`config.mk`:
```
export PLATFORM = ihp-sg13g2
export DESIGN_NAME = risc_sequencer
export DESIGN_NICKNAME = d
export VERILOG_FILES = /design/src/rtl/risc_sequencer_pkg.sv /design/src/rtl/risc_sequencer.sv
export SDC_FILE = /design/constraint.sdc
export NUM_CORES = 1
export LEC_CHECK = 0
export ABC_AREA = 1
export BUFFER_PORTS_ARGS = -buffer_cell sg13g2_buf_2
export CAP_MARGIN = 20
export CORE_MARGIN = 20
export CORE_UTILIZATION = 36
export CTS_CLUSTER_SIZE = 4
export DETAILED_ROUTE_END_ITERATION = 8
export GPL_ROUTABILITY_DRIVEN = 0
export GPL_TIMING_DRIVEN = 0
export SYNTH_ARGS = -nofsm -noshare
export SYNTH_HDL_FRONTEND = slang
export SYNTH_SLANG_ARGS = --single-unit
export TNS_END_PERCENT = 50
```
`constraint.sdc`:
```
create_clock -name clk -period 1 [get_ports clk]
set_input_delay 0.1 -clock clk [delete_from_list [all_inputs] [get_ports clk]]
set_output_delay 0.1 -clock clk [all_outputs]
set_load 0.02 [all_outputs]
```
`src/rtl/risc_sequencer_pkg.sv`:
```
// Shared definitions for the accumulator-machine sequencer:
// opcode constants and the controller state encoding.
package risc_sequencer_pkg;

  localparam logic [2:0] OP_HLT = 3'd0;
  localparam logic [2:0] OP_SKZ = 3'd1;
  localparam logic [2:0] OP_ADD = 3'd2;
  localparam logic [2:0] OP_AND = 3'd3;
  localparam logic [2:0] OP_XOR = 3'd4;
  localparam logic [2:0] OP_LDA = 3'd5;
  localparam logic [2:0] OP_STO = 3'd6;
  localparam logic [2:0] OP_JMP = 3'd7;

  // FETCH must be the all-zero code so reset lands on it.
  typedef enum logic [2:0] {
    S_FETCH   = 3'd0,
    S_IR_LOAD = 3'd1,
    S_DECODE  = 3'd2,
    S_OP_READ = 3'd3,
    S_OP_LOAD = 3'd4,
    S_EXEC    = 3'd5,
    S_STORE   = 3'd6,
    S_HALT    = 3'd7
  } state_e;

endpackage

```
`src/rtl/risc_sequencer.sv`:
```
// Fetch/decode/execute controller for the 8-opcode accumulator
// datapath; the ALU lives beside this block.
module risc_sequencer
  import risc_sequencer_pkg::*;
#(
  parameter int WIDTH  = 8,
  parameter int AWIDTH = 5
) (
  input  logic              clk,
  input  logic              rst,
  input  logic              go,
  input  logic [WIDTH-1:0]  mem_rdata,
  output logic [AWIDTH-1:0] mem_addr,
  output logic              mem_rd,
  output logic              mem_wr,
  output logic [WIDTH-1:0]  mem_wdata,
  output logic [2:0]        alu_opcode,
  output logic [WIDTH-1:0]  alu_a,
  output logic [WIDTH-1:0]  alu_b,
  input  logic [WIDTH-1:0]  alu_out,
  input  logic              a_is_zero,
  output logic              halted,
  output logic [AWIDTH-1:0] pc
);

  state_e            state_q, state_d;
  logic [AWIDTH-1:0] pc_q, pc_d;
  logic [WIDTH-1:0]  ir_q, ir_d;
  logic [WIDTH-1:0]  dr_q, dr_d;
  logic [WIDTH-1:0]  acc_q, acc_d;

  logic [2:0]        opcode;
  logic [AWIDTH-1:0] operand;

  assign opcode  = ir_q[WIDTH-1:WIDTH-3];
  assign operand = ir_q[AWIDTH-1:0];

  always_ff @(posedge clk or posedge rst) begin
    if (rst) begin
      state_q <= S_FETCH;
      pc_q    <= '0;
      ir_q    <= '0;
      dr_q    <= '0;
      acc_q   <= '0;
    end else begin
      state_q <= state_d;
      pc_q    <= pc_d;
      ir_q    <= ir_d;
      dr_q    <= dr_d;
      acc_q   <= acc_d;
    end
  end

  always_comb begin
    state_d  = state_q;
    pc_d     = pc_q;
    ir_d     = ir_q;
    dr_d     = dr_q;
    acc_d    = acc_q;
    mem_rd   = 1'b0;
    mem_wr   = 1'b0;
    mem_addr = pc_q;
    halted   = 1'b0;
    unique case (state_q)
      S_FETCH: begin
        mem_rd  = 1'b1;
        state_d = S_IR_LOAD;
      end
      S_IR_LOAD: begin
        ir_d    = mem_rdata;
        pc_d    = pc_q + AWIDTH'(1);
        state_d = S_DECODE;
      end
      S_DECODE: begin
        unique case (opcode)
          OP_HLT: state_d = S_HALT;
          OP_SKZ: begin
            if (a_is_zero) pc_d = pc_q + AWIDTH'(1);
            state_d = S_FETCH;
          end
          OP_JMP: begin
            pc_d    = operand;
            state_d = S_FETCH;
          end
          OP_STO: state_d = S_STORE;
          OP_ADD, OP_AND,
          OP_XOR, OP_LDA: state_d = S_OP_READ;
        endcase
      end
      S_OP_READ: begin
        mem_rd   = 1'b1;
        mem_addr = operand;
        state_d  = S_OP_LOAD;
      end
      S_OP_LOAD: begin
        dr_d    = mem_rdata;
        state_d = S_EXEC;
      end
      S_EXEC: begin
        acc_d   = alu_out;
        state_d = S_FETCH;
      end
      S_STORE: begin
        mem_wr   = 1'b1;
        mem_addr = operand;
        state_d  = S_FETCH;
      end
      S_HALT: begin
        halted = 1'b1;
        if (go) state_d = S_FETCH;
      end
    endcase
  end

  assign mem_wdata  = acc_q;
  assign alu_opcode = opcode;
  assign alu_a      = acc_q;
  assign alu_b      = dr_q;
  assign pc         = pc_q;

endmodule

```
# Word level (Yosys, flattened, before mapping)
# Cells that the tools add are included.
dict set report totals {
  ff_bits 32
  input_bits 20
  output_inout_bits 40
  elab_cells 42
}
dict set report op_classes {
  add_sub_neg 1
  n_eq_ne 17
  muxes 10
  reduce_logical 9
}
# operator count
set ops {}
lappend ops {{== test 3 bit (second input constant)} 8}
lappend ops {{case mux 3 bit (7 select lines)} 1}
lappend ops {{case mux 5 bit (2 select lines)} 2}
lappend ops {{== test 3 x 2 -> 1 bit (second input constant)} 4}
lappend ops {{case mux 3 bit (4 select lines)} 1}
lappend ops {{2-to-1 mux 5 bit} 2}
lappend ops {{OR reduction 2 bit} 4}
lappend ops {{== test 3 x 1 -> 1 bit (second input constant)} 2}
lappend ops {{logical NOT 3 bit} 2}
lappend ops {{adder 5 x 1 -> 5 bit (second input constant)} 1}
lappend ops {{OR reduction 4 bit} 1}
lappend ops {{2-to-1 mux 1 bit} 3}
lappend ops {{2-to-1 mux 3 bit} 1}
lappend ops {{inequality test 3 x 2 -> 1 bit (second input constant)} 1}
lappend ops {{inequality test 3 bit (second input constant)} 1}
lappend ops {{AND reduction 3 bit} 1}
lappend ops {{inequality test 2 bit (second input constant)} 1}
lappend ops {{nonzero test 2 bit} 1}

# Longest topological paths before layout
# Gate-level depths: netlist (run 1).
dict set report depth {
  depth_word 4
  ltp_mapped 8
  ltp_nobuf 8
}

# Least setup slack after synthesis (run 1)
# Ideal clock, no wire load.
dict set report synth_timing {
  path_type {reg-to-output}
  from {register state_q[1]}
  to {output mem_addr[0]}
  arrival_time_ns 0.764
  required_time_ns 0.900
  setup_slack_ns 0.136
  stages_incl_launch_ff 5
  path_buffers 1
  path_cell_list {dfrbpq_1 a21oi_1 a21o_1 buf_1 o21ai_1}
}
dict set report synth_via {
  elab_chain_len 3
  elab_cells_between_ends 4
  cone_classes {eq/ne: 2; mux: 1; reduce/logical: 1}
}
# element line_no
set synth_lines {}
lappend synth_lines {{start: declaration} risc_sequencer.sv:26} ;# state_e state_q, state_d;
lappend synth_lines {{start signal: assignment} risc_sequencer.sv:46} ;# state_q <= state_d;
lappend synth_lines {{== test 3 bit / == test 3 x 2 -> 1 bit (equally long branches)} risc_sequencer.sv:64} ;# unique case (state_q)
lappend synth_lines {{OR reduction 2 bit (no line) (*)} n/a}
lappend synth_lines {{2-to-1 mux 5 bit (*)} risc_sequencer.sv:64}
lappend synth_lines {{end: declaration} risc_sequencer.sv:13} ;# output logic [AWIDTH-1:0] mem_addr,
# Every way passes the cells marked *; elsewhere a longest branch is shown, timed or not.

# Worst setup path after layout (run 1)
dict set report layout_timing {
  from {register state_q[0]}
  to {output mem_addr[0]}
}
# The elaborated chain is that of the path after synthesis.

==> key figures, run 1 <==
Placement
  – Cell Count Post-Placement: 255
  – Final HPWL DP: 4.94 mm
  – IO buf count: 59
  – Cell area after placement: 3480 um2

Clock network
  – Count of hold-fix buffers inserted at cts: 0
  – Clock latency at the later pin of the worst-skew pair: 0.22 ns
  – Sinks on the clock net: 32
  – Clock Tree Buf Depth: 2
  – Clock root buffer: sg13g2_buf_4
  – Number of clock buffers inserted by TritonCTS: 9
  – CTS clock-pin slew for the worst setup and hold paths: 0.04 ns
  – CTS H-Tree Depth: 3
  – TritonCTS clock tree: built

Final layout
  – Area growth from synthesis to layout: 34.0%
  – Layout Utilization: 0.521
  – Register area: 1570 um2
  – Layout Cells excl Fill: 279
  – Nets: 301
  – Area of the multi-input gates: 1100 um2
  – Layout filler cell count: 446
  – Design area: 3850 um2
  – Share of layout cells above drive strength 1: 0.344
  – Ant diodes: 0

Global route
  – Global-route usage over all layers: 0.0549
  – First-pass GRT wire length: 9.78 mm
  – Initial antenna violation count: 0
  – Largest net degree at the start of global routing: 9
  – Number of global-route vias before repair: 1,485
  – Total gr overflow: 0

Worst setup path
  – Launching element type of the critical path: flip-flop
  – Kind of capture point of the worst setup path: output pin
  – Critical path, cell by cell: inv_4 -> nand2_2 -> a21o_2 -> buf_8 -> o21ai_1 -> buf_2
  – Signal arrival time at the worst endpoint: 1.01 ns
  – Maximum fanout count along the critical path: 8
  – Crit-path slowest cell: sg13g2_dfrbpq_2
  – Worst setup path category: flip-flop to output pin
  – Required time of the worst setup path: 0.90 ns
  – Delay contributed by the slowest stage of the critical path: 0.21 ns

Yosys
  – Dominant cell by count in the synthesized netlist: sg13g2_nand2_1
  – Most frequent cells after synthesis: sg13g2_nand2_1, sg13g2_dfrbpq_1, sg13g2_o21ai_1
  – Total number of yosys warnings: 1
  – Post-Syn Nets: 206
  – Proportion of synthesized chip area in sequential cells: 0.546
  – Synth Instances: 186
  – Flip-flop cell with the highest count after synthesis: sg13g2_dfrbpq_1
  – Leading area contributor after synthesis: sg13g2_dfrbpq_1
  – Cell area after synthesis: 2870 um2
  – Count of cell types in the netlist: 20
  – Synthesis-stage register bit count: 32
  – Yosys top cell area share: 0.546
  – Mapped Avg Cell Area: 15.4 um2
  – Top cells by area, synth: sg13g2_dfrbpq_1, sg13g2_nand2_1, sg13g2_o21ai_1

Timing
  – Post-route clock period utilization: 1.11
  – Endpoints failing hold: 0
  – Fmax: 903 MHz
  – Pins over their slew limit: 0
  – Number of failing setup endpoints in the final timing report: 10
  – Setup WS post-layout: -0.108 ns
  – Worst slew slack as a fraction of its limit: 0.892
  – Worst hold margin: 0.0698 ns
  – Time the worst path needs with I/O delays and setup: 1.11 ns
  – Tightest Pin Transition: 0.272 ns
  – Final worst clock skew: 0.00602 ns
  – Max-fanout violation count: 0
  – Setup TNS Final: -0.834 ns
  – Unrepaired setup endpoints after global routing: yes

Route
  – Post-route DRC: 0
  – Initial DRC Count: 39
  – First-pass DRT Iterations: 4
  – Post-detailed-route wirelength per cell: 23.2 um
  – Routed Wire Length: 6.47 mm
  – Via/cell ratio: 5.16
  – Total via count after detailed routing: 1,439
  – Residual antenna-violating net count after detailed routing: 0

Power
  – Maximum vdd ir drop: 15.3 mV
  – Switching Power: 2.15 mW
  – Clock group share of total power: 0.096
  – Internal portion of total power: 4.25 mW
  – Comb pwr share: 0.446
  – Net switching fraction of the power: 0.336
  – Leakage: 242 nW
  – Areal power density over the cells: 1660 nW/um2
  – Sequential power share: 0.458

Flow run
  – Number of violations of the max-capacitance limit: 0

Die
  – Number of tap cells added at floorplan: 0
  – Cell Rows: 22
  – Height of the chip: 129 um
  – Horizontal die dimension: 129 um
  – Core region area: 7380 um2
  – Floorplan die area: 16,700 um2
  – Starting density of the core: 0.389
  – Ports placed on the boundary: 60

Status
  – Outcome: finished with violations
  – Failing checks: negative setup slack

Hold path
  – Path category of the worst min-delay check: input pin to flip-flop
## metrics by stage
| step | power, mW | setup WS (ns) |
|---|---|---|
| after global placement | 5.30 | -0.160 |
| after detailed placement | 5.41 | -0.148 |
| after CTS | 6.26 | -0.115 |
| final | 6.41 | -0.108 |
| after floorplan | 4.41 | 0.136 |
| after global routing | 6.81 | -0.174 |
## layer usage
metal,track usage,routed length (um),up-vias
Metal5,0,0,-
Metal4,0,74,0
Metal3,0.0850,2660,19
Metal2,0.141,3740,621
Metal1,-,-,799
## cells by family after synthesis
logic type	Yosys count	share of synthesized area
AO/OA/AOI/OAI	30	0.0973
XOR/XNOR	2	0.0101
buffers and inverters	36	0.0828
flip-flops	32	0.546
multiplexers	8	0.0505
AND/OR/NAND/NOR	78	0.214
## state kept, by name (all words and copies together), names as in the netlist
name     cells
state_q      3
alu_a        8
alu_b        8
ir_q         8
pc           5
## power by group through the flow
stage	Sequential (mW)	Combinational (mW)	Clock (mW)
floorplan	3.11	1.30	0
global placement	2.93	2.37	0
detailed placement	2.94	2.46	0
CTS	2.93	2.70	0.627
global route	2.99	3.16	0.671
finish	2.93	2.86	0.617
## placed cells by master (no fill, tap or decap), drive strengths merged
cell type and instances:
a21o 2, xor2 1, xnor2 1, o21ai 23, nor2 14, a21oi 5, inv 21, nand2b 2
nor2b 2, mux2 8, nand2 48, dfrbpq 32, nor3 1, nand3 11, buf 108
## timing repair
action	CTS	global route
pin swaps	6	5
setup buffers	12	5
setup endpoints to repair	24	25
resized for setup	13	12
## final timing paths
check	start	to	slack [ns]	cells after the start
setup / recovery	state_q[0]$_DFFE_PP0P_	mem_addr[0]	-0.11	6
max in group asynchronous	rst	alu_b[2]$_DFFE_PP0P_	0.25	5
hold reg to reg	alu_b[2]$_DFFE_PP0P_	alu_b[2]$_DFFE_PP0P_	0.29	2
min in group asynchronous	rst	ir_q[4]$_DFFE_PP0P_	0.23	3
setup reg to reg	state_q[0]$_DFFE_PP0P_	pc[4]$_DFFE_PP0P_	-0.10	11
hold / removal	mem_rdata[3]	ir_q[3]$_DFFE_PP0P_	0.07	3
## cell type report
type	count	share of cell area
inverters	21	0.0311
flip-flops and latches	32	0.409
plain buffers	13	0.0269
repair buffers	86	0.213
multi-input cells	118	0.286
clock buffers	9	0.0339
## worst max-delay path: cells and delay by family, from the launching register on
family | cells | cell delay (ns)
buffers and inverters | 3 | 0.26
and+or+nand+nor | 1 | 0.05
AOI/OAI and AO/OA | 2 | 0.26
DFF | 1 | 0.21
No activity file was read; power rests on OpenSTA's default activity.
==> run 2: changes to the inputs <==
ABC_AREA = unset   (was 1)
==> key figures, run 2 <==
Status
  – Outcome: finished with violations
  – Failing checks: negative setup slack

Worst setup path
  – Maximum fanout count along the critical path: 5 (-3)
  – Crit-path slowest cell: sg13g2_dfrbpq_2
  – Launching element type of the critical path: flip-flop
  – Cell family contributing the most delay on the critical path: flip-flops
  – Critical path, cell by cell: nor2_2 -> o21ai_1 -> buf_4 -> mux2_1 -> buf_8
  – Kind of capture point of the worst setup path: output pin
  – Worst setup path category: flip-flop to output pin
  – Crit path buffers/inverters: 2 (-1)
  – Required time of the worst setup path: 0.90 ns (about the same)
  – Delay contributed by the slowest stage of the critical path: 0.24 ns (+0.03 ns)
  – Signal arrival time at the worst endpoint: 1.05 ns (+0.04 ns)

Route
  – Via/cell ratio: 5.39 (+4.5%)
  – First-pass DRT Iterations: 4 (unchanged)
  – WL Metal4: 66 um (-11%)
  – Total via count after detailed routing: 1,391 (-3.3%)
  – Initial DRC Count: 48 (+23%)
  – Residual antenna-violating net count after detailed routing: 0 (unchanged)
  – Post-detailed-route wirelength per cell: 25.1 um (+8.2%)
  – WL Metal2: 3.14 mm (-16%)
  – Post-route DRC: 0 (unchanged)
  – Routed Wire Length: 6.48 mm (about the same)
  – Metal3 routed wirelength: 3.27 mm (+23%)

Timing
  – Worst slew slack as a fraction of its limit: 0.907 (+0.0152)
  – Number of failing setup endpoints in the final timing report: 12 (+2)
  – Max-fanout violation count: 0 (unchanged)
  – Pins over their slew limit: 0 (unchanged)
  – Setup WS post-layout: -0.145 ns (-0.0376 ns)
  – Time the worst path needs with I/O delays and setup: 1.15 ns (+0.0376 ns)
  – Setup TNS Final: -1.15 ns (-0.319 ns)
  – Tightest Pin Transition: 0.233 ns (-0.0382 ns)
  – Post-route clock period utilization: 1.15 (+0.0376)
  – Fmax: 873 MHz (-3.3%)
  – Endpoints failing hold: 0 (unchanged)
  – Unrepaired setup endpoints after global routing: yes
  – Final worst clock skew: 0.00493 ns (-0.00109 ns)

Clock network
  – CTS clock-pin slew for the worst setup and hold paths: 0.04 ns (about the same)
  – Sinks on the clock net: 32 (unchanged)
  – Clock Tree Buf Depth: 2 (unchanged)
  – CTS H-Tree Depth: 3 (unchanged)
  – Clock latency at the later pin of the worst-skew pair: 0.23 ns (about the same)
  – TritonCTS clock tree: built
  – Number of clock buffers inserted by TritonCTS: 9 (unchanged)
  – Clock root buffer: sg13g2_buf_4

Global route
  – Number of global-route vias before repair: 1,565 (+5.4%)
  – Total gr overflow: 0 (unchanged)
  – Initial antenna violation count: 0 (unchanged)
  – Global-route usage over all layers: 0.0534 (-0.00153)
  – First-pass GRT wire length: 9.83 mm (+0.52%)
  – Largest net degree at the start of global routing: 9 (unchanged)

Yosys
  – Top cells by area, synth: sg13g2_dfrbpq_1, sg13g2_mux2_1, sg13g2_o21ai_1
  – Mapped Avg Cell Area: 19.6 um2 (+27%)
  – Leading area contributor after synthesis: sg13g2_dfrbpq_1
  – Dominant cell by count in the synthesized netlist: sg13g2_dfrbpq_1
  – Post-Syn Nets: 176 (-15%)
  – Count of cell types in the netlist: 30 (+50%)
  – Flip-flop cell with the highest count after synthesis: sg13g2_dfrbpq_1
  – Yosys top cell area share: 0.514 (-0.0321)
  – Cell area after synthesis: 3050 um2 (+6.3%)
  – Synth Instances: 156 (-16%)
  – Most frequent cells after synthesis: sg13g2_dfrbpq_1, sg13g2_mux2_1, sg13g2_buf_1
  – Synthesis-stage register bit count: 32 (unchanged)
  – Total number of yosys warnings: 1 (unchanged)
  – Proportion of synthesized chip area in sequential cells: 0.514 (-0.0321)

Power
  – Areal power density over the cells: 1670 nW/um2 (+0.52%)
  – Maximum vdd ir drop: 19.5 mV (+27%)
  – Leakage: 274 nW (+13%)
  – Total power: 6.83 mW (+6.7%)

Die
  – Floorplan die area: 17,400 um2 (+4.3%)
  – Height of the chip: 132 um (+2.1%)
  – Ports placed on the boundary: 60 (unchanged)
  – Horizontal die dimension: 132 um (+2.1%)
  – Number of tap cells added at floorplan: 0 (unchanged)
  – Starting density of the core: 0.383 (-0.00606)
  – Core region area: 7970 um2 (+7.9%)
  – Cell Rows: 23 (+4.5%)

Final layout
  – Layout filler cell count: 449 (+0.67%)
  – Share of layout cells above drive strength 1: 0.380 (+0.0358)
  – Area of the multi-input gates: 1200 um2 (+8.9%)
  – Layout Cells excl Fill: 258 (-7.5%)
  – Most common cell after layout, fill and taps aside: sg13g2_buf_2
  – Commonest cells after routing, fill and taps aside: sg13g2_buf_2, sg13g2_buf_1, sg13g2_dfrbpq_1
  – Area growth from synthesis to layout: 33.8%
  – Nets: 273 (-9.3%)
  – Register area: 1570 um2 (unchanged)
  – Ant diodes: 0 (unchanged)
  – Design area: 4080 um2 (+6.1%)

Placement
  – Cell area after placement: 3680 um2 (+5.8%)
  – IO buf count: 59 (unchanged)
  – Final HPWL DP: 4.86 mm (-1.8%)
  – Cell Count Post-Placement: 228 (-11%)

Flow run
  – Number of violations of the max-capacitance limit: 0 (unchanged)

Hold path
  – Path category of the worst min-delay check: input pin to flip-flop
-- run 2: cell count changes in the layout (fill, tap and decap cells not counted), sizes merged, moves of 9 or more --
cell	before	now
mux2	8	28
nand2	48	8
nand3	11	2
buf	108	120
inv	21	10
o21ai	23	11
-- run 2: worst min-delay path: stages --
cell and delay (ns):
sg13g2_buf_2 0.06, sg13g2_nand2_1 0.03, sg13g2_o21ai_1 0.04
-- run 2: kinds of logic (layout without fill, tap and decap cells) --
logic type / Yosys count / in the layout / share of synthesized area
simple gates: 42 / 42 / 0.136
compound gates: 25 / 25 / 0.0838
flops: 32 / 32 / 0.514
mux: 28 / 28 / 0.166
xor+xnor: 1 / 1 / 0.00476
buf+inv: 28 / 130 / 0.0957
-- run 2: metal layers --
metal / vias up / part of all wire / track usage
Metal2: 618 / 0.49 / 0.121
Metal4: 0 / 0.010 / 0
Metal3: 16 / 0.50 / 0.0951
Metal5: - / 0 / 0
Metal1: 757 / - / -
-- run 2: through the flow --
stage               setup WS (ns)  utilization  hold WS (ns)
floorplan                 -0.0122            -         0.196
global placement           -0.147        0.450         0.269
detailed placement         -0.493        0.462         0.272
CTS                        -0.200        0.511        0.0243
global route               -0.234        0.512        0.0209
finish                     -0.145        0.512        0.0403
-- run 2: worst paths after layout --
kind / end / startpoint / slack [ns] / cells past startpoint
max: mem_addr[2] / state_q[0]$_DFFE_PP0P_ / -0.15 / 5
min: ir_q[2]$_DFFE_PP0P_ / mem_rdata[2] / 0.04 / 3
max reg2reg: pc[4]$_DFFE_PP0P_ / state_q[0]$_DFFE_PP0P_ / -0.11 / 5
min reg2reg: alu_b[7]$_DFFE_PP0P_ / alu_b[7]$_DFFE_PP0P_ / 0.32 / 1
max in group asynchronous: ir_q[2]$_DFFE_PP0P_ / rst / 0.21 / 5
min in group asynchronous: ir_q[6]$_DFFE_PP0P_ / rst / 0.23 / 3
-- run 2: report_power, final --
group          switching (mW)  total [mW]  internal [mW]
Clock                   0.319       0.726          0.407
Combinational            1.54        3.18           1.65
Sequential              0.309        2.93           2.62
-- run 2: cell type report --
| type | instances | area share |
|---|---|---|
| Buffer | 15 | 0.0311 |
| Clock buffer | 16 | 0.0444 |
| Inverter | 10 | 0.0178 |
| Multi-Input combinational cell | 96 | 0.294 |
| Sequential cell | 32 | 0.385 |
| Timing Repair Buffer | 89 | 0.228 |
-- run 2: repair_timing --
action | CTS | global route
hold buffers | 0 | 0
pin swaps | 9 | 6
gates cloned | 0 | 0
setup buffers | 12 | 6
resized for setup | 26 | 13
setup endpoints to repair | 37 | 26
